The PDK used here is ASAP7 with modified .lib files: the timing, capacitance and power values were changed, while the .lef, .gds and wire RC files are unchanged. All results below are for the modified .lib, and differ from what the original PDK gives.

[src/rtl/sc_datapath.sv]
// Datapath for the SC_STATEMACHINE shift/add multiplier: register file, BUSA/BUSB muxes,
// ALU with active-low status flags, and RegSHIFTER driving BUSC back into the registers.
module sc_datapath #(
  parameter int DATAWIDTH_BUS                  = 8,
  parameter int DATAWIDTH_DECODER_SELECTION    = 3,
  parameter int DATAWIDTH_MUX_SELECTION        = 3,
  parameter int DATAWIDTH_ALU_SELECTION        = 4,
  parameter int DATAWIDTH_REGSHIFTER_SELECTION = 2,
  parameter int REGFIX0_VALUE                  = 0
) (
  input  logic                                      SC_STATEMACHINE_CLOCK_50,
  input  logic                                      SC_STATEMACHINE_Reset_InHigh,
  input  logic                                      SC_DATAPATH_LoadOperands_InLow,
  input  logic [DATAWIDTH_BUS-1:0]                  SC_DATAPATH_Multiplicand_In,
  input  logic [DATAWIDTH_BUS-1:0]                  SC_DATAPATH_Multiplier_In,
  input  logic [DATAWIDTH_DECODER_SELECTION-1:0]    SC_DATAPATH_DecoderSelectionWrite_In,
  input  logic [DATAWIDTH_MUX_SELECTION-1:0]        SC_DATAPATH_MUXSelectionBUSA_In,
  input  logic [DATAWIDTH_MUX_SELECTION-1:0]        SC_DATAPATH_MUXSelectionBUSB_In,
  input  logic [DATAWIDTH_ALU_SELECTION-1:0]        SC_DATAPATH_ALUSelection_In,
  input  logic                                      SC_DATAPATH_RegSHIFTERLoad_InLow,
  input  logic [DATAWIDTH_REGSHIFTER_SELECTION-1:0] SC_DATAPATH_RegSHIFTERShiftSelection_InLow,
  output logic                                      SC_DATAPATH_Overflow_OutLow,
  output logic                                      SC_DATAPATH_Carry_OutLow,
  output logic                                      SC_DATAPATH_Negative_OutLow,
  output logic                                      SC_DATAPATH_Zero_OutLow,
  output logic [DATAWIDTH_BUS-1:0]                  SC_DATAPATH_BUSC_Out,
  output logic [DATAWIDTH_BUS-1:0]                  SC_DATAPATH_Result_Out
);

  localparam int N = DATAWIDTH_BUS;
  localparam logic [N:0] ONE_EXT = (N+1)'(1);

  logic [N-1:0] reg_gen [0:3];
  logic [N-1:0] reg_fix0;
  logic [N-1:0] reg_fix1;
  logic [N-1:0] reg_shifter;
  logic [N-1:0] bus_a;
  logic [N-1:0] bus_b;
  logic [N-1:0] alu_result;
  logic [N:0]   alu_ext;
  logic         alu_carry;
  logic         alu_overflow;

  assign reg_fix0 = N'(REGFIX0_VALUE);

  function automatic logic [N-1:0] bus_mux(
    input logic [DATAWIDTH_MUX_SELECTION-1:0] sel,
    input logic [N-1:0] g0, input logic [N-1:0] g1,
    input logic [N-1:0] g2, input logic [N-1:0] g3,
    input logic [N-1:0] f0, input logic [N-1:0] f1
  );
    logic [N-1:0] v;
    case (sel)
      3'b000:  v = g0;
      3'b001:  v = g1;
      3'b010:  v = g2;
      3'b011:  v = g3;
      3'b100:  v = f0;
      3'b101:  v = f1;
      default: v = '0;
    endcase
    return v;
  endfunction

  assign bus_a = bus_mux(SC_DATAPATH_MUXSelectionBUSA_In, reg_gen[0], reg_gen[1],
                         reg_gen[2], reg_gen[3], reg_fix0, reg_fix1);
  assign bus_b = bus_mux(SC_DATAPATH_MUXSelectionBUSB_In, reg_gen[0], reg_gen[1],
                         reg_gen[2], reg_gen[3], reg_fix0, reg_fix1);

  // Arithmetic runs one bit wider so the top bit gives carry (ADD/INC) or borrow (SUB/DEC).
  always_comb begin
    alu_result   = bus_a;
    alu_ext      = '0;
    alu_carry    = 1'b0;
    alu_overflow = 1'b0;
    case (SC_DATAPATH_ALUSelection_In)
      4'b0001: alu_result = bus_a | bus_b;
      4'b0010: alu_result = bus_a & bus_b;
      4'b0011: alu_result = ~bus_a;
      4'b0100: alu_result = bus_a ^ bus_b;
      4'b1000: begin
        alu_ext      = {1'b0, bus_a} + {1'b0, bus_b};
        alu_result   = alu_ext[N-1:0];
        alu_carry    = alu_ext[N];
        alu_overflow = (bus_a[N-1] == bus_b[N-1]) && (alu_result[N-1] != bus_a[N-1]);
      end
      4'b1001: begin
        alu_ext      = {1'b0, bus_a} - {1'b0, bus_b};
        alu_result   = alu_ext[N-1:0];
        alu_carry    = alu_ext[N];
        alu_overflow = (bus_a[N-1] != bus_b[N-1]) && (alu_result[N-1] != bus_a[N-1]);
      end
      4'b1010: begin
        alu_ext      = {1'b0, bus_a} + ONE_EXT;
        alu_result   = alu_ext[N-1:0];
        alu_carry    = alu_ext[N];
        alu_overflow = ~bus_a[N-1] & alu_result[N-1];
      end
      4'b1011: begin
        alu_ext      = {1'b0, bus_a} - ONE_EXT;
        alu_result   = alu_ext[N-1:0];
        alu_carry    = alu_ext[N];
        alu_overflow = bus_a[N-1] & ~alu_result[N-1];
      end
      default: alu_result = bus_a;
    endcase
  end

  assign SC_DATAPATH_Zero_OutLow     = |alu_result;
  assign SC_DATAPATH_Negative_OutLow = ~alu_result[N-1];
  assign SC_DATAPATH_Carry_OutLow    = ~alu_carry;
  assign SC_DATAPATH_Overflow_OutLow = ~alu_overflow;

  // Register writes take the pre-edge shifter value; operand load overrides a write to RegGEN1.
  always_ff @(posedge SC_STATEMACHINE_CLOCK_50 or posedge SC_STATEMACHINE_Reset_InHigh) begin
    if (SC_STATEMACHINE_Reset_InHigh) begin
      for (int i = 0; i < 4; i++) reg_gen[i] <= '0;
      reg_fix1 <= '0;
    end else begin
      for (int i = 0; i < 4; i++) begin
        if ((i == 1) && !SC_DATAPATH_LoadOperands_InLow)
          reg_gen[i] <= SC_DATAPATH_Multiplicand_In;
        else if (SC_DATAPATH_DecoderSelectionWrite_In == DATAWIDTH_DECODER_SELECTION'(i))
          reg_gen[i] <= reg_shifter;
      end
      if (!SC_DATAPATH_LoadOperands_InLow)
        reg_fix1 <= SC_DATAPATH_Multiplier_In;
    end
  end

  always_ff @(posedge SC_STATEMACHINE_CLOCK_50 or posedge SC_STATEMACHINE_Reset_InHigh) begin
    if (SC_STATEMACHINE_Reset_InHigh)
      reg_shifter <= '0;
    else if (!SC_DATAPATH_RegSHIFTERLoad_InLow) begin
      case (SC_DATAPATH_RegSHIFTERShiftSelection_InLow)
        2'b01:   reg_shifter <= {reg_shifter[N-2:0], 1'b0};
        2'b10:   reg_shifter <= {1'b0, reg_shifter[N-1:1]};
        default: reg_shifter <= alu_result;
      endcase
    end
  end

  assign SC_DATAPATH_BUSC_Out   = reg_shifter;
  assign SC_DATAPATH_Result_Out = reg_gen[3];

endmodule

[config.mk]
export PLATFORM = asap7
export DESIGN_NAME = sc_datapath
export DESIGN_NICKNAME = d
export VERILOG_FILES = /design/src/rtl/sc_datapath.sv
export SDC_FILE = /design/constraint.sdc
export NUM_CORES = 1
export LEC_CHECK = 0
export ABC_AREA = 1
export BUFFER_PORTS_ARGS = -buffer_cell BUFx3_ASAP7_75t_R
export CELL_PAD_IN_SITES_DETAIL_PLACEMENT = 0
export CELL_PAD_IN_SITES_GLOBAL_PLACEMENT = 1
export CORE_MARGIN = 1
export CORE_UTILIZATION = 30
export CORNER = TC
export DETAILED_ROUTE_END_ITERATION = 10
export PLACE_DENSITY_LB_ADDON = 0.1
export SETUP_SLACK_MARGIN = 50.0
export SLEW_MARGIN = 15
export SYNTH_ARGS = -nofsm -noshare
export SYNTH_HDL_FRONTEND = slang
export SYNTH_SLANG_ARGS = --single-unit
export TC_NLDM_LIB_FILES = /design/modified/asap7sc7p5t_AO_RVT_TT_nldm_211120.lib /design/modified/asap7sc7p5t_INVBUF_RVT_TT_nldm_220122.lib /design/modified/asap7sc7p5t_OA_RVT_TT_nldm_211120.lib /design/modified/asap7sc7p5t_SIMPLE_RVT_TT_nldm_211120.lib /design/modified/asap7sc7p5t_SEQ_RVT_TT_nldm_220123.lib
[constraint.sdc]
# times in ps, capacitances in fF
create_clock -name SC_STATEMACHINE_CLOCK_50 -period 2260 [get_ports SC_STATEMACHINE_CLOCK_50]
set_input_delay 339 -clock SC_STATEMACHINE_CLOCK_50 [delete_from_list [all_inputs] [get_ports SC_STATEMACHINE_CLOCK_50]]
set_output_delay 339 -clock SC_STATEMACHINE_CLOCK_50 [all_outputs]
set_load 3 [all_outputs]
[asap7_excerpts/config.mk]
# Some lines of asap7/config.mk
# The design's config.mk overrides what is set with ?=.
export DONT_USE_CELLS          = *x1p*_ASAP7* *xp*_ASAP7*
export DONT_USE_CELLS          += SDF* ICG*
export MIN_ROUTING_LAYER       ?= M2
export MIN_CLK_ROUTING_LAYER   ?= M4
export MAX_ROUTING_LAYER       ?= M7
[asap7_excerpts/tech.lef]
# Some lines of asap7/lef/asap7_tech_1x_201209.lef
LAYER M1
  TYPE ROUTING ;
  DIRECTION VERTICAL ;
  PITCH 0.036 ;
  WIDTH 0.018 ;
END M1
LAYER M2
  TYPE ROUTING ;
  DIRECTION HORIZONTAL ;
  WIDTH 0.018 ;
  PITCH 0.045 0.036 ;
END M2
LAYER M3
  TYPE ROUTING ;
  DIRECTION VERTICAL ;
  PITCH 0.036 ;
  WIDTH 0.018 ;
END M3
LAYER M4
  TYPE ROUTING ;
  DIRECTION HORIZONTAL ;
  PITCH 0.048 ;
  WIDTH 0.024 ;
END M4
LAYER M5
  TYPE ROUTING ;
  DIRECTION VERTICAL ;
  PITCH 0.048 ;
  WIDTH 0.024 ;
END M5
LAYER M6
  TYPE ROUTING ;
  DIRECTION HORIZONTAL ;
  PITCH 0.064 ;
  WIDTH 0.032 ;
END M6
LAYER M7
  TYPE ROUTING ;
  DIRECTION VERTICAL ;
  PITCH 0.064 ;
  WIDTH 0.032 ;
  TYPE ROUTING ;
  DIRECTION VERTICAL ;
END M7
# Some lines of asap7/lef/asap7sc7p5t_28_R_1x_220121a.lef
SITE asap7sc7p5t
  CLASS CORE ;
  SIZE 0.054 BY 0.270 ;
END asap7sc7p5t
[asap7_excerpts/setRC.tcl]
# Some lines of asap7/setRC.tcl
# kohm/um and fF/um, for estimates until the routed wires are extracted.
set_layer_rc -layer M2 -resistance 4.62311E-02 -capacitance 1.84542E-01
set_layer_rc -layer M3 -resistance 3.63251E-02 -capacitance 1.53955E-01
set_layer_rc -layer M4 -resistance 2.03083E-02 -capacitance 1.89434E-01
set_layer_rc -layer M5 -resistance 1.93005E-02 -capacitance 1.71593E-01
set_layer_rc -layer M6 -resistance 1.18619E-02 -capacitance 1.76146E-01
set_layer_rc -layer M7 -resistance 1.25311E-02 -capacitance 1.47030E-01
set_wire_rc -signal -resistance 3.23151E-02 -capacitance 1.73323E-01
set_wire_rc -clock -resistance 5.13971E-02 -capacitance 1.44549E-01
[asap7_excerpts/modified/cells.lib]
/* modified .lib: these are not the original PDK's values */
/* Excerpt of the modified library that the flow read. It holds, for a selection of cell families,
   the type with the most instances after synthesis (run 1). Some cells of the worst setup path
   after layout (run 1) are included. Delay tables are given for some arcs of that path, cut to the
   rows and columns near its slews and loads. Where several tables fit an arc's edges, the slowest
   sets its delay; tables that set no delay on this path are left out. The other tables are samples,
   cut to their first index points. Units and nominal conditions, the same in each file, are given
   once. Everything else is left out. */
/* /design/modified/asap7sc7p5t_AO_RVT_TT_nldm_211120.lib (modified) */
library (asap7sc7p5t_AO_RVT_TT_nldm_211120) {
  delay_model : table_lookup;
  capacitive_load_unit (1,ff);
  leakage_power_unit : "1pW";
  time_unit : "1ps";
  voltage_unit : "1V";
  nom_voltage : 0.7;
  lu_table_template (delay_template_7x7_x1) {
    variable_1 : input_net_transition;
    variable_2 : total_output_net_capacitance;
  }
  cell (AO21x1_ASAP7_75t_R) {
    area : 0.08748;
    leakage_power () {
      value : 46.1065;
    }
    pin (Y) {
      direction : output;
      function : "(A1 * A2) + (B)";
      timing () {
        related_pin : "A1";
        timing_sense : positive_unate;
        timing_type : combinational;
        cell_rise (delay_template_7x7_x1) {
          index_1 ("5, 10, 20");
          index_2 ("0.72, 1.44");
          values ( \
            "24.7379, 29.5933", \
            "26.3816, 31.2347", \
            "29.401, 34.2592" \
          );
        }
      }
    }
    pin (A1) {
      direction : input;
      capacitance : 0.772875;
    }
    pin (A2) {
      direction : input;
      capacitance : 0.792328;
    }
    pin (B) {
      direction : input;
      capacitance : 0.793324;
    }
  }
}
/* /design/modified/asap7sc7p5t_INVBUF_RVT_TT_nldm_220122.lib (modified) */
library (asap7sc7p5t_INVBUF_RVT_TT_nldm_211120) {
  lu_table_template (delay_template_7x7_x1) {
    variable_1 : input_net_transition;
    variable_2 : total_output_net_capacitance;
  }
  cell (BUFx2_ASAP7_75t_R) {
    area : 0.0729;
    leakage_power () {
      value : 57.2989;
    }
    pin (Y) {
      direction : output;
      function : "A";
    }
    pin (A) {
      direction : input;
      capacitance : 0.614421;
    }
  }
  cell (BUFx3_ASAP7_75t_R) {
    area : 0.08748;
    pin (Y) {
      direction : output;
      function : "A";
      timing () {
        related_pin : "A";
        timing_sense : positive_unate;
        timing_type : combinational;
        cell_fall (delay_template_7x7_x1) {
          index_1 ("5, 10, 20, 40");
          index_2 ("1.44, 2.88, 5.76, 11.52");
          values ( \
            "19.1354, 21.6967, 26.0192, 33.6667", \
            "21.0828, 23.6514, 27.9721, 35.6456", \
            "25.3259, 27.8719, 32.1687, 39.6475", \
            "32.4629, 35.1412, 39.5806, 47.2826" \
          );
        }
      }
    }
    pin (A) {
      direction : input;
      capacitance : 0.724028;
    }
  }
  cell (INVx1_ASAP7_75t_R) {
    area : 0.04374;
    leakage_power () {
      value : 21.9983;
    }
    pin (Y) {
      direction : output;
      function : "!A";
    }
    pin (A) {
      direction : input;
      capacitance : 0.694319;
    }
  }
  cell (INVx2_ASAP7_75t_R) {
    area : 0.05832;
    pin (Y) {
      direction : output;
      function : "!A";
      timing () {
        related_pin : "A";
        timing_sense : negative_unate;
        timing_type : combinational;
        cell_rise (delay_template_7x7_x1) {
          index_1 ("10, 20");
          index_2 ("1.44, 2.88");
          values ( \
            "11.7567, 15.8861", \
            "15.7204, 21.0433" \
          );
        }
      }
    }
    pin (A) {
      direction : input;
      capacitance : 1.33595;
    }
  }
}
/* /design/modified/asap7sc7p5t_OA_RVT_TT_nldm_211120.lib (modified) */
library (asap7sc7p5t_OA_RVT_TT_nldm_211120) {
  lu_table_template (delay_template_7x7_x1) {
    variable_1 : input_net_transition;
    variable_2 : total_output_net_capacitance;
  }
  cell (OA21x2_ASAP7_75t_R) {
    area : 0.10206;
    pin (Y) {
      direction : output;
      function : "(A1 * B) + (A2 * B)";
      timing () {
        related_pin : "A2";
        timing_sense : positive_unate;
        timing_type : combinational;
        cell_fall (delay_template_7x7_x1) {
          index_1 ("40, 80");
          index_2 ("1.44, 2.88");
          values ( \
            "43.5381, 47.9618", \
            "54.52, 59.2159" \
          );
        }
      }
    }
    pin (A1) {
      direction : input;
      capacitance : 0.582418;
    }
    pin (A2) {
      direction : input;
      capacitance : 0.614136;
    }
    pin (B) {
      direction : input;
      capacitance : 0.601287;
    }
  }
  cell (OAI21x1_ASAP7_75t_R) {
    area : 0.11664;
    leakage_power () {
      value : 84.051;
    }
    pin (Y) {
      direction : output;
      function : "(!A1 * !A2) + (!B)";
    }
    pin (A1) {
      direction : input;
      capacitance : 1.16802;
    }
    pin (A2) {
      direction : input;
      capacitance : 1.00012;
    }
    pin (B) {
      direction : input;
      capacitance : 1.31322;
    }
  }
}
/* /design/modified/asap7sc7p5t_SIMPLE_RVT_TT_nldm_211120.lib (modified) */
library (asap7sc7p5t_SIMPLE_RVT_TT_nldm_211120) {
  lu_table_template (delay_template_7x7_x1) {
    variable_1 : input_net_transition;
    variable_2 : total_output_net_capacitance;
  }
  power_lut_template (power_template_7x7_x1) {
    variable_1 : input_transition_time;
    variable_2 : total_output_net_capacitance;
  }
  cell (AND3x1_ASAP7_75t_R) {
    area : 0.08748;
    leakage_power () {
      value : 41.3116;
    }
    pin (Y) {
      direction : output;
      function : "(A * B * C)";
      timing () {
        related_pin : "A";
        timing_sense : positive_unate;
        timing_type : combinational;
        cell_rise (delay_template_7x7_x1) {
          index_1 ("20, 40");
          index_2 ("2.88, 5.76, 11.52");
          values ( \
            "42.0407, 55.7481, 82.2989", \
            "47.9177, 61.6495, 88.1568" \
          );
        }
      }
      internal_power () {
        related_pin : "C";
        rise_power (power_template_7x7_x1) {
          index_1 ("5, 10");
          index_2 ("0.72, 1.44");
          values ( \
            "0.106726, 0.111382", \
            "0.103217, 0.107659" \
          );
        }
      }
    }
    pin (A) {
      direction : input;
      capacitance : 0.731296;
    }
    pin (B) {
      direction : input;
      capacitance : 0.685739;
    }
    pin (C) {
      direction : input;
      capacitance : 0.68484;
    }
  }
  cell (FAx1_ASAP7_75t_R) {
    area : 0.20412;
    pin (CON) {
      direction : output;
      function : "(!A * !B) + (!A * !CI) + (!B * !CI)";
      timing () {
        related_pin : "A";
        timing_sense : negative_unate;
        timing_type : combinational;
        when : "(!B * CI)";
        cell_fall (delay_template_7x7_x1) {
          index_1 ("80, 160, 320");
          index_2 ("1.44, 2.88, 5.76");
          values ( \
            "41.0075, 52.9637, 74.2696", \
            "52.6871, 67.4392, 92.7922", \
            "67.4767, 87.5791, 120.272" \
          );
        }
      }
    }
    pin (SN) {
      direction : output;
      function : "(A * B * !CI) + (A * !B * CI) + (!A * B * CI) + (!A * !B * !CI)";
    }
    pin (A) {
      direction : input;
      capacitance : 1.95485;
    }
    pin (B) {
      direction : input;
      capacitance : 2.13648;
    }
    pin (CI) {
      direction : input;
      capacitance : 1.59907;
    }
  }
  cell (MAJx2_ASAP7_75t_R) {
    area : 0.13122;
    leakage_power () {
      value : 96.3541;
    }
    pin (Y) {
      direction : output;
      function : "(A * B) + (A * C) + (B * C)";
    }
    pin (A) {
      direction : input;
      capacitance : 0.639451;
    }
    pin (B) {
      direction : input;
      capacitance : 1.20665;
    }
    pin (C) {
      direction : input;
      capacitance : 1.02614;
    }
  }
  cell (NAND2x1_ASAP7_75t_R) {
    area : 0.08748;
    leakage_power () {
      value : 47.4425;
    }
    pin (Y) {
      direction : output;
      function : "(!A) + (!B)";
      timing () {
        related_pin : "A";
        timing_sense : negative_unate;
        timing_type : combinational;
        cell_fall (delay_template_7x7_x1) {
          index_1 ("10, 20, 40, 80");
          index_2 ("1.44, 2.88, 5.76");
          values ( \
            "14.004, 19.3382, 29.8929", \
            "16.8204, 22.5123, 33.1071", \
            "20.8756, 27.5291, 39.2671", \
            "26.2565, 34.7715, 48.8695" \
          );
        }
      }
      internal_power () {
        related_pin : "B";
        rise_power (power_template_7x7_x1) {
          index_1 ("5, 10, 20");
          index_2 ("0.72, 1.44, 2.88");
          values ( \
            "0.273392, 0.284267, 0.293076", \
            "0.262636, 0.271157, 0.281013", \
            "0.251997, 0.25848, 0.2683" \
          );
        }
      }
    }
    pin (A) {
      direction : input;
      capacitance : 0.960478;
    }
    pin (B) {
      direction : input;
      capacitance : 0.960621;
    }
  }
  cell (NOR2x1_ASAP7_75t_R) {
    area : 0.08748;
    leakage_power () {
      value : 53.3408;
    }
    pin (Y) {
      direction : output;
      function : "(!A * !B)";
      timing () {
        related_pin : "B";
        timing_sense : negative_unate;
        timing_type : combinational;
        cell_rise (delay_template_7x7_x1) {
          index_1 ("20, 40");
          index_2 ("0.72, 1.44, 2.88, 5.76");
          values ( \
            "18.0485, 23.263, 31.7858, 48.3581", \
            "23.0431, 30.0084, 40.9551, 57.9875" \
          );
        }
      }
    }
    pin (A) {
      direction : input;
      capacitance : 1.42193;
    }
    pin (B) {
      direction : input;
      capacitance : 1.4444;
    }
  }
  cell (OR3x1_ASAP7_75t_R) {
    area : 0.08748;
    leakage_power () {
      value : 38.5267;
    }
    pin (Y) {
      direction : output;
      function : "(A) + (B) + (C)";
      timing () {
        related_pin : "A";
        timing_sense : positive_unate;
        timing_type : combinational;
        cell_rise (delay_template_7x7_x1) {
          index_1 ("5, 10, 20");
          index_2 ("0.72, 1.44, 2.88");
          values ( \
            "17.1631, 21.1108, 28.6131", \
            "19.3247, 23.265, 30.7791", \
            "23.0335, 26.9833, 34.5057" \
          );
        }
      }
    }
    pin (A) {
      direction : input;
      capacitance : 0.603339;
    }
    pin (B) {
      direction : input;
      capacitance : 0.564123;
    }
    pin (C) {
      direction : input;
      capacitance : 0.564415;
    }
  }
  cell (TIEHIx1_ASAP7_75t_R) {
    area : 0.04374;
    leakage_power () {
      value : 0.42088;
    }
    pin (H) {
      direction : output;
      function : "1";
    }
  }
  cell (XOR2x2_ASAP7_75t_R) {
    area : 0.16038;
    leakage_power () {
      value : 177.078;
    }
    pin (Y) {
      direction : output;
      function : "(A * !B) + (!A * B)";
      timing () {
        related_pin : "A";
        timing_sense : positive_unate;
        timing_type : combinational;
        when : "!B";
        cell_rise (delay_template_7x7_x1) {
          index_1 ("5, 10, 20");
          index_2 ("1.44, 2.88");
          values ( \
            "30.0125, 35.1025", \
            "31.5842, 36.6707", \
            "34.4984, 39.5612" \
          );
        }
      }
    }
    pin (A) {
      direction : input;
      capacitance : 0.865587;
    }
    pin (B) {
      direction : input;
      capacitance : 0.913709;
    }
  }
}
/* /design/modified/asap7sc7p5t_SEQ_RVT_TT_nldm_220123.lib (modified) */
library (asap7sc7p5t_SEQ_RVT_TT_nldm_220123) {
  lu_table_template (delay_template_7x7) {
    variable_1 : input_net_transition;
    variable_2 : total_output_net_capacitance;
  }
  power_lut_template (passive_power_template_7x1) {
    variable_1 : input_transition_time;
  }
  cell (DFFASRHQNx1_ASAP7_75t_R) {
    area : 0.37908;
    leakage_power () {
      value : 164.476;
    }
    pin (QN) {
      direction : output;
      function : "IQN";
      timing () {
        related_pin : "CLK";
        timing_sense : non_unate;
        timing_type : rising_edge;
        cell_rise (delay_template_7x7) {
          index_1 ("5, 10");
          index_2 ("0.72, 1.44, 2.88");
          values ( \
            "65.1332, 71.7202, 82.552", \
            "67.3236, 73.9084, 84.7476" \
          );
        }
      }
    }
    pin (CLK) {
      direction : input;
      capacitance : 0.652688;
      internal_power () {
        when : "(!D * !RESETN * !SETN * !QN)";
        rise_power (passive_power_template_7x1) {
          index_1 ("5, 10");
          values ( \
            "0.242983, 0.240338" \
          );
        }
      }
    }
    pin (D) {
      direction : input;
      capacitance : 0.791967;
    }
    pin (RESETN) {
      direction : input;
      capacitance : 1.0431;
    }
    pin (SETN) {
      direction : input;
      capacitance : 1.52202;
    }
    ff (IQN,IQNN) {
      clear : "!SETN";
      clocked_on : "CLK";
      next_state : "!D";
      preset : "!RESETN";
    }
  }
}
Results with the modified .lib:
# The excerpt's cells in the synthesized netlist (run 1)

Instances and area:

| cell type        | count | total area (sq um) |
|---|---|---|
| NAND2x1          | 115   | 10.060 |
| INVx1            | 91    | 3.980 |
| AND3x1           | 60    | 5.249 |
| DFFASRHQNx1      | 48    | 18.196 |
| AO21x1           | 47    | 4.112 |
| OAI21x1          | 30    | 3.499 |
| NOR2x1           | 28    | 2.449 |
| BUFx2            | 23    | 1.677 |
| OA21x2           | 13    | 1.327 |
| INVx2            | 11    | 0.642 |
| XOR2x2           | 9     | 1.443 |
| OR3x1            | 8     | 0.700 |
| MAJx2            | 4     | 0.525 |
| BUFx3            | 4     | 0.350 |
| FAx1             | 3     | 0.612 |
| TIEHIx1          | 1     | 0.044 |
| other types (21) | 186   | 23.532 |
| all cells        | 681   | 78.397 |

# Slew, load and delay along the final worst setup path (run 1)

Extracted parasitics: loads include the wires, and delays are computed at the effective capacitance, not at the whole load.

Path kind: input port to output port
Arrival at the input port: 339.0 ps

Arc by arc:

| cell type | arc       | edge in and out | wire delay to the input (ps) | input slew (ps) | load capacitance (fF) | cell delay (ps) | arrival at the output (ps) |
|---|---|---|---|---|---|---|---|
| BUFx3     | A -> Y    | fall -> fall    | 0.1                          | 0.2             | 5.17                  | 22.8            | 361.9 |
| INVx2     | A -> Y    | fall -> rise    | 0.9                          | 19.9            | 2.35                  | 19.0            | 381.8 |
| AND3x1    | A -> Y    | rise -> rise    | 0.1                          | 21.9            | 8.95                  | 70.0            | 451.9 |
| INVx1     | A -> Y    | rise -> fall    | 1.3                          | 101.0           | 1.38                  | 35.6            | 488.8 |
| OA21x2    | A2 -> Y   | fall -> fall    | 0.1                          | 41.8            | 2.59                  | 47.5            | 536.3 |
| NAND2x2   | A -> Y    | fall -> rise    | 0.2                          | 20.9            | 9.06                  | 39.8            | 576.3 |
| NAND2x1   | A -> Y    | rise -> fall    | 1.0                          | 62.1            | 3.19                  | 32.8            | 610.2 |
| FAx1      | A -> CON  | fall -> rise    | 0.2                          | 46.3            | 3.36                  | 61.6            | 672.0 |
| FAx1      | A -> CON  | rise -> fall    | 0.3                          | 94.0            | 4.18                  | 65.3            | 737.6 |
| FAx1      | CON -> SN | fall -> rise    | 0.0                          | 88.6            | 0.78                  | 36.1            | 773.7 |
| INVx1     | A -> Y    | rise -> fall    | 0.1                          | 54.9            | 0.98                  | 23.6            | 797.4 |
| NAND2x1   | A -> Y    | fall -> rise    | 0.1                          | 26.4            | 0.76                  | 22.7            | 820.1 |
| AND3x1    | C -> Y    | rise -> rise    | 0.1                          | 28.1            | 0.83                  | 32.2            | 852.4 |
| AND3x1    | C -> Y    | rise -> rise    | 0.1                          | 16.5            | 0.90                  | 30.5            | 883.0 |
| AND3x1    | C -> Y    | rise -> rise    | 0.1                          | 17.1            | 2.04                  | 37.0            | 920.1 |
| NAND2x1   | A -> Y    | rise -> fall    | 0.2                          | 28.7            | 1.46                  | 18.6            | 938.9 |
| NOR2x1    | A -> Y    | fall -> rise    | 0.1                          | 19.0            | 1.13                  | 22.1            | 961.1 |
| NAND2x1   | B -> Y    | rise -> fall    | 0.1                          | 31.3            | 1.52                  | 19.9            | 981.0 |
| NOR2x1    | B -> Y    | fall -> rise    | 0.1                          | 23.2            | 1.91                  | 27.2            | 1,008.3 |
| NAND2x2   | A -> Y    | rise -> fall    | 0.1                          | 35.1            | 0.85                  | 14.4            | 1,022.8 |
| BUFx3     | A -> Y    | fall -> fall    | 0.1                          | 13.2            | 3.18                  | 25.3            | 1,048.2 |

Arrival: 1,048.5 ps
Data required time: 1,921.0 ps
Slack: 872.5 ps

Results with the modified .lib:
==> metrics, run 1 <==
# resized after CTS=0; root buffer cell=BUFx4; Area Overhead vs Synth=11.12%; postcts setup bufs=0; part of the power in registers=22.5%; via count=5916; cells taking the most area after synthesis=DFFASRHQNx1 23%, NAND2x1 13%, NAND3x1 8.4%, AND3x1 6.7%, AND2x2 6.5%; drt wl/cell=2.510 um; status=finished clean; fin crit period=1388 ps; fin area=87.12 sq um; M3 WL post-DR=1202 um; Hold Crit Class=reg -> reg; CP max stage delay=101 ps; ANT nets after route=0; Worst VDD drop=419.2 uV; Cell variety after synth=37; Num CTS Buffers=5; Final TNS setup=0 ps; H-tree depth=2; switching part of the total=51.02%; core area=256.3 sq um; R2R Setup Slk=1608 ps; Post-synth top cells=115 x NAND2x1, 91 x INVx1, 60 x AND3x1, 58 x AND2x2, 48 x DFFASRHQNx1; clock power share=15.4%; Slew @ Worst Pin=251.8 ps; Cell Area, Placed=86.15 sq um; main combinational cell family by area after synthesis=simple AND/OR/NAND/NOR gates; pin count of the biggest net entering global routing=49; post-synth top area share=23.21%; Total Routing Usage GR=8.223%; cell leakage power=0.03136 uW; yosys warns=1; CP Capture Type=primary output; CP startpoint=SC_DATAPATH_MUXSelectionBUSA_In[1]; I/O pin count=55; grt total ovfl=0; vias in the first global route=5634; initial core utilization=30.58%; most numerous cell in the Yosys netlist=NAND2x1; share of layout cells above drive strength 1=25.66%; slowest CP cell=FAx1; Worst EP arrival=1049 ps; area leader, netlist=DFFASRHQNx1; Simple-Gate Fraction of Synth Area=44.17%; final hold violations=0; max-slew violations=0; Cell Int Power=56.29 uW; DR iter-0 viols=67; die outline width=18.17 um; adder-cell share of the synthesized area=1.451%; sequential element share of the synthesized area=23.21%; Routed WL=2204 um; peak fanout along the critical path=7; Max-Slew Margin vs Limit=21.31%; Async SR Flop Fraction=100.0%; RSZ-0062 raised after global routing=no; Sw Pwr=58.66 uW; most common flop cell mapped by yosys=DFFASRHQNx1; Buffers on Ports=54; area of the die=330.0 sq um; syn_area_per_cell=0.1151 sq um; max-cap check violation count=0; Clk Latency, worst-skew pair=76 ps; Min-Delay Startpoint=SC_DATAPATH_BUSC_Out[1]$_DFFE_PP0N_; Cells after Synth=681; worst r2r src=SC_DATAPATH_Result_Out[0]$_DFFE_PP0P_; Logic pwr share=62.1%; Inserted Diodes=0; first-pass GRT wire length=3292 um; Max Fclk=0.7207 GHz; CTS Sinks=48; Reg clk slew, reported paths=41 ps; GP Congestion=0.6002; # setup viols final=0; CP Class=in -> out; Clock Skew=7.434 ps; WL M4=107 um; Compound-Gate Fraction of Synth Area=19.10%; worst-path cell chain=BUFx3 -> INVx2 -> AND3x1 -> INVx1 -> OA21x2 -> NAND2x2 -> NAND2x1 -> FAx1 -> FAx1 -> INVx1 -> NAND2x1 -> AND3x1 -> AND3x1 -> AND3x1 -> NAND2x1 -> NOR2x1 -> NAND2x1 -> NOR2x1 -> NAND2x2 -> BUFx3; cts hold-fix bufs=0; CP startpoint kind=input pin; wl on M2=867 um; XOR/XNOR Fraction of Synth Area=2.046%; Final nets=797; vias per inst=6.738; flops & latches, synth=48; Final period util=61.40%; Max Buffers Root-to-Sink=2; PD cells=1320 nW/um^2; Worst EP required=1921 ps; DPL Wire Length=1818 um; detailed-route DRC error count=0; CTS tree=done; row count=59; Die Span Y=18.17 um; DR pass1 iterations=4; Syn Std Cell Area=78.40 sq um
critical path: cells and delay by family:
family / cells / cell delay, ps
simple gates: 12 / 367
fa+ha+maj: 2 / 163
buf+inv: 5 / 126
compound gates: 1 / 48
sequential cells by signal (all words and copies together) (netlist names):
register and cells:
reg_gen 24, SC_DATAPATH_BUSC_Out 8, SC_DATAPATH_Result_Out 8, reg_fix1 8
logic make-up (layout without fill, tap and decap cells):
group / count (synthesis) / count (layout)
simple gates: 344 / 344
compound gates: 131 / 131
fa+ha+maj: 7 / 7
other cells: 1 / 48
xor+xnor: 10 / 10
buf+inv: 140 / 172
flops: 48 / 48
final timing paths:
check | endpoint | cells past startpoint
max | SC_DATAPATH_Zero_OutLow | 20
max in group asynchronous | reg_fix1[1]$_DFFE_PP0N_ | 3
max reg2reg | SC_DATAPATH_BUSC_Out[7]$_DFFE_PP0N_ | 14
min in group asynchronous | SC_DATAPATH_Result_Out[4]$_DFFE_PP0P_ | 3
min reg2reg | SC_DATAPATH_BUSC_Out[1]$_DFFE_PP0N_ | 1
min | SC_DATAPATH_BUSC_Out[1]$_DFFE_PP0N_ | 1
layout make-up:
| type | instances | area, sq um |
|---|---|---|
| Tap cell | 118 | 3.441 |
| Timing Repair Buffer | 55 | 4.811 |
| Tie cell | 48 | 2.100 |
| Sequential cell | 48 | 18.20 |
| Clock buffer | 5 | 0.5103 |
| Clock inverter | 3 | 0.4520 |
| Inverter | 109 | 5.263 |
| Fill cell | 1306 | 169.2 |
| Multi-Input combinational cell | 492 | 52.34 |
placed cells by master, fill, tap and decap left out, drive strengths merged:
master / n
NOR2: 30
INV: 111
OAI21: 30
XNOR2: 1
OR2: 1
MAJ: 4
NAND2: 134
CKINVDC: 1
BUF: 60
OR3: 8
AOI221: 6
XOR2: 9
AND3: 65
OA21: 13
AO21: 47
NAND3: 41
OR4: 3
AOI22: 16
AND2: 59
FA: 3
OAI22: 2
AND4: 3
AO221: 7
DFFASRHQN: 48
TIEHI: 48
AOI21: 10
layer usage:
metal  up-vias  GRT usage, %  share of wire [%]
M1        2308             -                  -
M2        3369         18.06                 39
M3         215         18.79                 55
M4          24         1.452                4.9
M5           0         1.092                1.2
M6           0             0                  0
M7           -             0                  0
stage by stage:
| step | utilization [%] | setup slack [ps] | total power (uW) | hold slack, ps | instances |
|---|---|---|---|---|---|
| finish | 33.98 | 872.5 | 115.0 | 92.71 | 878 |
| global route | 33.98 | 841.4 | 119.3 | 94.77 | 878 |
| CTS | 33.98 | 870.6 | 115.8 | 92.63 | 878 |
| detailed placement | 33.61 | 871.5 | 98.43 | 94.54 | 870 |
| global placement | 33.61 | 876.6 | 98.29 | 94.20 | 870 |
| floorplan | - | 985.7 | 86.08 | 90.58 | 728 |
power by group through the flow:
stage / logic [uW] / clock network [uW] / registers [uW]
finish: 71.5 / 17.7 / 25.9
global route: 74.8 / 18.5 / 26.1
CTS: 72.1 / 17.9 / 25.9
detailed placement: 71.8 / 0 / 26.6
global placement: 71.7 / 0 / 26.6
floorplan: 59.7 / 0 / 26.4
No activity file was read; power rests on OpenSTA's default activity.
==> run 2: changes to the inputs <==
--- a/config.mk
+++ b/config.mk
@@ -5,7 +5,7 @@
 export SDC_FILE = /design/constraint.sdc
 export NUM_CORES = 1
 export LEC_CHECK = 0
-export ABC_AREA = 1
+export ABC_AREA = 0
 export BUFFER_PORTS_ARGS = -buffer_cell BUFx3_ASAP7_75t_R
 export CELL_PAD_IN_SITES_DETAIL_PLACEMENT = 0
 export CELL_PAD_IN_SITES_GLOBAL_PLACEMENT = 1
==> constraint.sdc (replaced) <==
# times in ps, capacitances in fF
create_clock -name SC_STATEMACHINE_CLOCK_50 -period 1230 [get_ports SC_STATEMACHINE_CLOCK_50]
set_input_delay 184.5 -clock SC_STATEMACHINE_CLOCK_50 [delete_from_list [all_inputs] [get_ports SC_STATEMACHINE_CLOCK_50]]
set_output_delay 184.5 -clock SC_STATEMACHINE_CLOCK_50 [all_outputs]
set_load 3 [all_outputs]
Results with the modified .lib:
==> run 2 against run 1 <==
  * Combinational power up 72%
  * Clock skew decreased by 0.38 ps
  * Utilization decreased by 0.48 points
  * Synthesized cell count decreased by 10%
  * Count of clock-buffer cells in the layout stayed put
  * Total power rose by 85%
  * Hold slack better by 4.8 ps
  * Synthesized area is 4.6% lower
  * Critical path type unchanged
  * Global-route usage is essentially flat
  * Setup slack worse by 790 ps
  * Die area shrank 4.1%
==> metrics, run 2 <==
status=finished clean; DR pass1 iterations=5 (+1); cell leakage power=0.02834 uW (-9.6%); most numerous cell in the Yosys netlist=NAND2x1; grt total ovfl=0 (unchanged); Area Overhead vs Synth=10.21%; fin crit period=1144 ps; wl on M2=895 um (+3.2%); GP Congestion=0.5806 (-3.3%); area leader, netlist=DFFASRHQNx1; Max Fclk=0.8739 GHz; CTS tree=done; final hold violations=0 (unchanged); slowest CP cell=AO221x2; detailed-route DRC error count=0 (unchanged); cts hold-fix bufs=0 (unchanged); fill count=1289 (-1.3%); area of the die=316.5 sq um (-4.1%); cells taking the most area after synthesis=DFFASRHQNx1 24%, NAND2x1 7.6%, AO21x1 7.5%, OA21x2 6.1%, OR3x1 4.2%; Total Routing Usage GR=8.266% (+0.042 points); max-slew violations=0 (unchanged); die outline width=17.79 um (-2.1%); fin area=82.45 sq um (-5.4%); first-pass GRT wire length=3260 um (-0.97%); CP Capture Type=primary output; CP Capture Point=SC_DATAPATH_Zero_OutLow; CP max stage delay=75 ps (-26 ps); Worst EP required=1046 ps (-875 ps); most common flop cell mapped by yosys=DFFASRHQNx1; peak fanout along the critical path=21 (+14); Final nets=718 (-9.9%); Biggest register=reg_gen; Worst VDD drop=734.4 uV (+75%); drt wl/cell=2.759 um (+9.9%); flops & latches, synth=48 (unchanged); DR iter-0 viols=119 (+78%); worst-path cell chain=BUFx3 -> INVx2 -> AND2x2 -> AO221x2 -> INVx2 -> FAx1 -> FAx1 -> INVx1 -> OA31x2 -> OA21x2 -> OA221x2 -> XOR2x2 -> AO221x1 -> OR3x1 -> OR4x1 -> BUFx3; Slew @ Worst Pin=237.5 ps (-14.32 ps); Post-synth top cells=65 x NAND2x1, 64 x AO21x1, 52 x INVx1, 48 x DFFASRHQNx1, 45 x OA21x2; share of layout cells above drive strength 1=33.77% (+8.1 points); Worst EP arrival=960 ps (-89 ps); yosys warns=1 (unchanged); worst setup margin=85.76 ps (-786.7 ps); DPL Wire Length=1808 um (-0.53%); via count=6097 (+3.1%); Num CTS Buffers=5 (unchanged); # resized after CTS=0 (unchanged); vias per inst=7.650 (+14%); initial core utilization=30.40% (-0.18 points); Routed WL=2199 um (-0.23%); vias in the first global route=5634 (unchanged); Syn Std Cell Area=74.81 sq um (-4.6%); placed insts=789 (-9.3%); syn_area_per_cell=0.1226 sq um (+6.5%); Die Span Y=17.79 um (-2.1%); R2R cell count=14 (unchanged); pin count of the biggest net entering global routing=49 (unchanged); Cells after Synth=610 (-10%); worst r2r src=reg_gen[17]$_DFFE_PP0P_; Buffers on Ports=54 (unchanged); FF-to-FF End=SC_DATAPATH_BUSC_Out[7]$_DFFE_PP0N_; post-synth top area share=24.32% (+1.1 points); WP buf/inv=5 (unchanged); CP startpoint=SC_DATAPATH_MUXSelectionBUSA_In[1]; # setup viols final=0 (unchanged); WL M4=123 um (+15%); most frequent cells in the layout=65 x NAND2x1, 64 x AO21x1, 59 x BUFx3; root buffer cell=BUFx4; Max-Slew Margin vs Limit=25.78% (+4.5 points); ANT nets after route=0 (unchanged); I/O pin count=55 (unchanged); M3 WL post-DR=1138 um (-5.3%); core area=246.1 sq um (-4.0%); Non-Filler Instances=797 (-9.2%); Clock Skew=7.056 ps (-0.3776 ps); CP startpoint kind=input pin; Cell Area, Placed=81.68 sq um (-5.2%); postcts setup bufs=0 (unchanged); Max Buffers Root-to-Sink=2 (unchanged); Setup WS pre-CTS=96.83 ps (-774.7 ps); Hold Crit Class=reg -> reg; total power=212.9 uW (+85%); PD cells=2583 nW/um^2 (+96%); Hold Path Cell Cnt=2 (+1); Worst path depth=16 (-20%); Final TNS setup=0 ps (unchanged); Cell variety after synth=49 (+32%); H-tree depth=2 (unchanged); Final period util=93.03%; RSZ-0062 raised after global routing=no; Reg clk slew, reported paths=38 ps (-4 ps); CP top delay family=compound AO/OA/AOI/OAI gates; sequential element share of the synthesized area=24.32% (+1.1 points); row count=58 (-1.7%); commonest non-fill, non-tap cell in the layout=NAND2x1; CTS Sinks=48 (unchanged); Clk Latency, worst-skew pair=76 ps (about the same); CP Class=in -> out; R2R Setup Slk=438 ps (-1170 ps); Inserted Diodes=0 (unchanged); Async SR Flop Fraction=100.0% (unchanged); max-cap check violation count=0 (unchanged); max reg flops=24 (unchanged)
## run 2: kinds of logic after synthesis
kind of cell               after synthesis  share of synthesized area, %
AOI/OAI and AO/OA                      211                         34.11
other                                    1                       0.05847
xor gates and xnor gates                19                         4.073
DFF                                     48                         24.32
adders and majority gates                7                         1.520
buffers and inverters                  103                         8.770
and+or+nand+nor                        221                         27.15
## run 2: through the flow
step	hold WS, ps	util, %
4_1_cts	97.05	33.51
5_1_grt	99.68	33.51
3_5_place_dp	101.7	33.19
6_report	97.54	33.51
2_1_floorplan	90.65	-
3_3_place_gp	99.96	33.19
## run 2: worst min-delay path by stage
stage                                                   start  slack [ps]                                    end
after global routing      SC_DATAPATH_BUSC_Out[6]$_DFFE_PP0N_         100  SC_DATAPATH_Result_Out[6]$_DFFE_PP0P_
after floorplan           SC_DATAPATH_BUSC_Out[0]$_DFFE_PP0N_          91    SC_DATAPATH_BUSC_Out[0]$_DFFE_PP0N_
after global placement                reg_fix1[6]$_DFFE_PP0N_         100                reg_fix1[6]$_DFFE_PP0N_
after CTS                 SC_DATAPATH_BUSC_Out[6]$_DFFE_PP0N_          97  SC_DATAPATH_Result_Out[6]$_DFFE_PP0P_
after detailed placement              reg_fix1[6]$_DFFE_PP0N_         102                reg_fix1[6]$_DFFE_PP0N_
final                     SC_DATAPATH_BUSC_Out[6]$_DFFE_PP0N_          98  SC_DATAPATH_Result_Out[6]$_DFFE_PP0P_
## run 2: worst min-delay path: stages, from the launching register on
cell,delay (ps)
DFFASRHQNx1,88
NAND2x1,16
OA21x2,23
## run 2: layout make-up
type	count	area, sq um	share of cell area [%]
Tap cell	116	3.383	4.103
Multi-Input combinational cell	458	50.01	60.65
Clock buffer	5	0.5103	0.6189
Tie cell	48	2.100	2.546
Sequential cell	48	18.20	22.07
Clock inverter	3	0.2624	0.3183
Timing Repair Buffer	59	5.161	6.260
Inverter	60	2.829	3.431
## run 2: power by group
| part | internal [uW] | switching (uW) | total [uW] |
|---|---|---|---|
| clock network | 10.9 | 20.9 | 31.8 |
| logic | 55.6 | 67.8 | 123 |
| registers | 45.9 | 11.7 | 57.6 |
| total | 112 | 100 | 213 |
## run 2: per-layer routing
| layer | share of wire (%) | up-vias | track usage [%] |
|---|---|---|---|
| M1 | - | 2265 | - |
| M2 | 41 | 3517 | 18.83 |
| M3 | 52 | 274 | 17.92 |
| M4 | 5.6 | 41 | 1.637 |
| M5 | 1.9 | 0 | 1.516 |
| M6 | 0 | 0 | 0 |
| M7 | 0 | - | 0 |
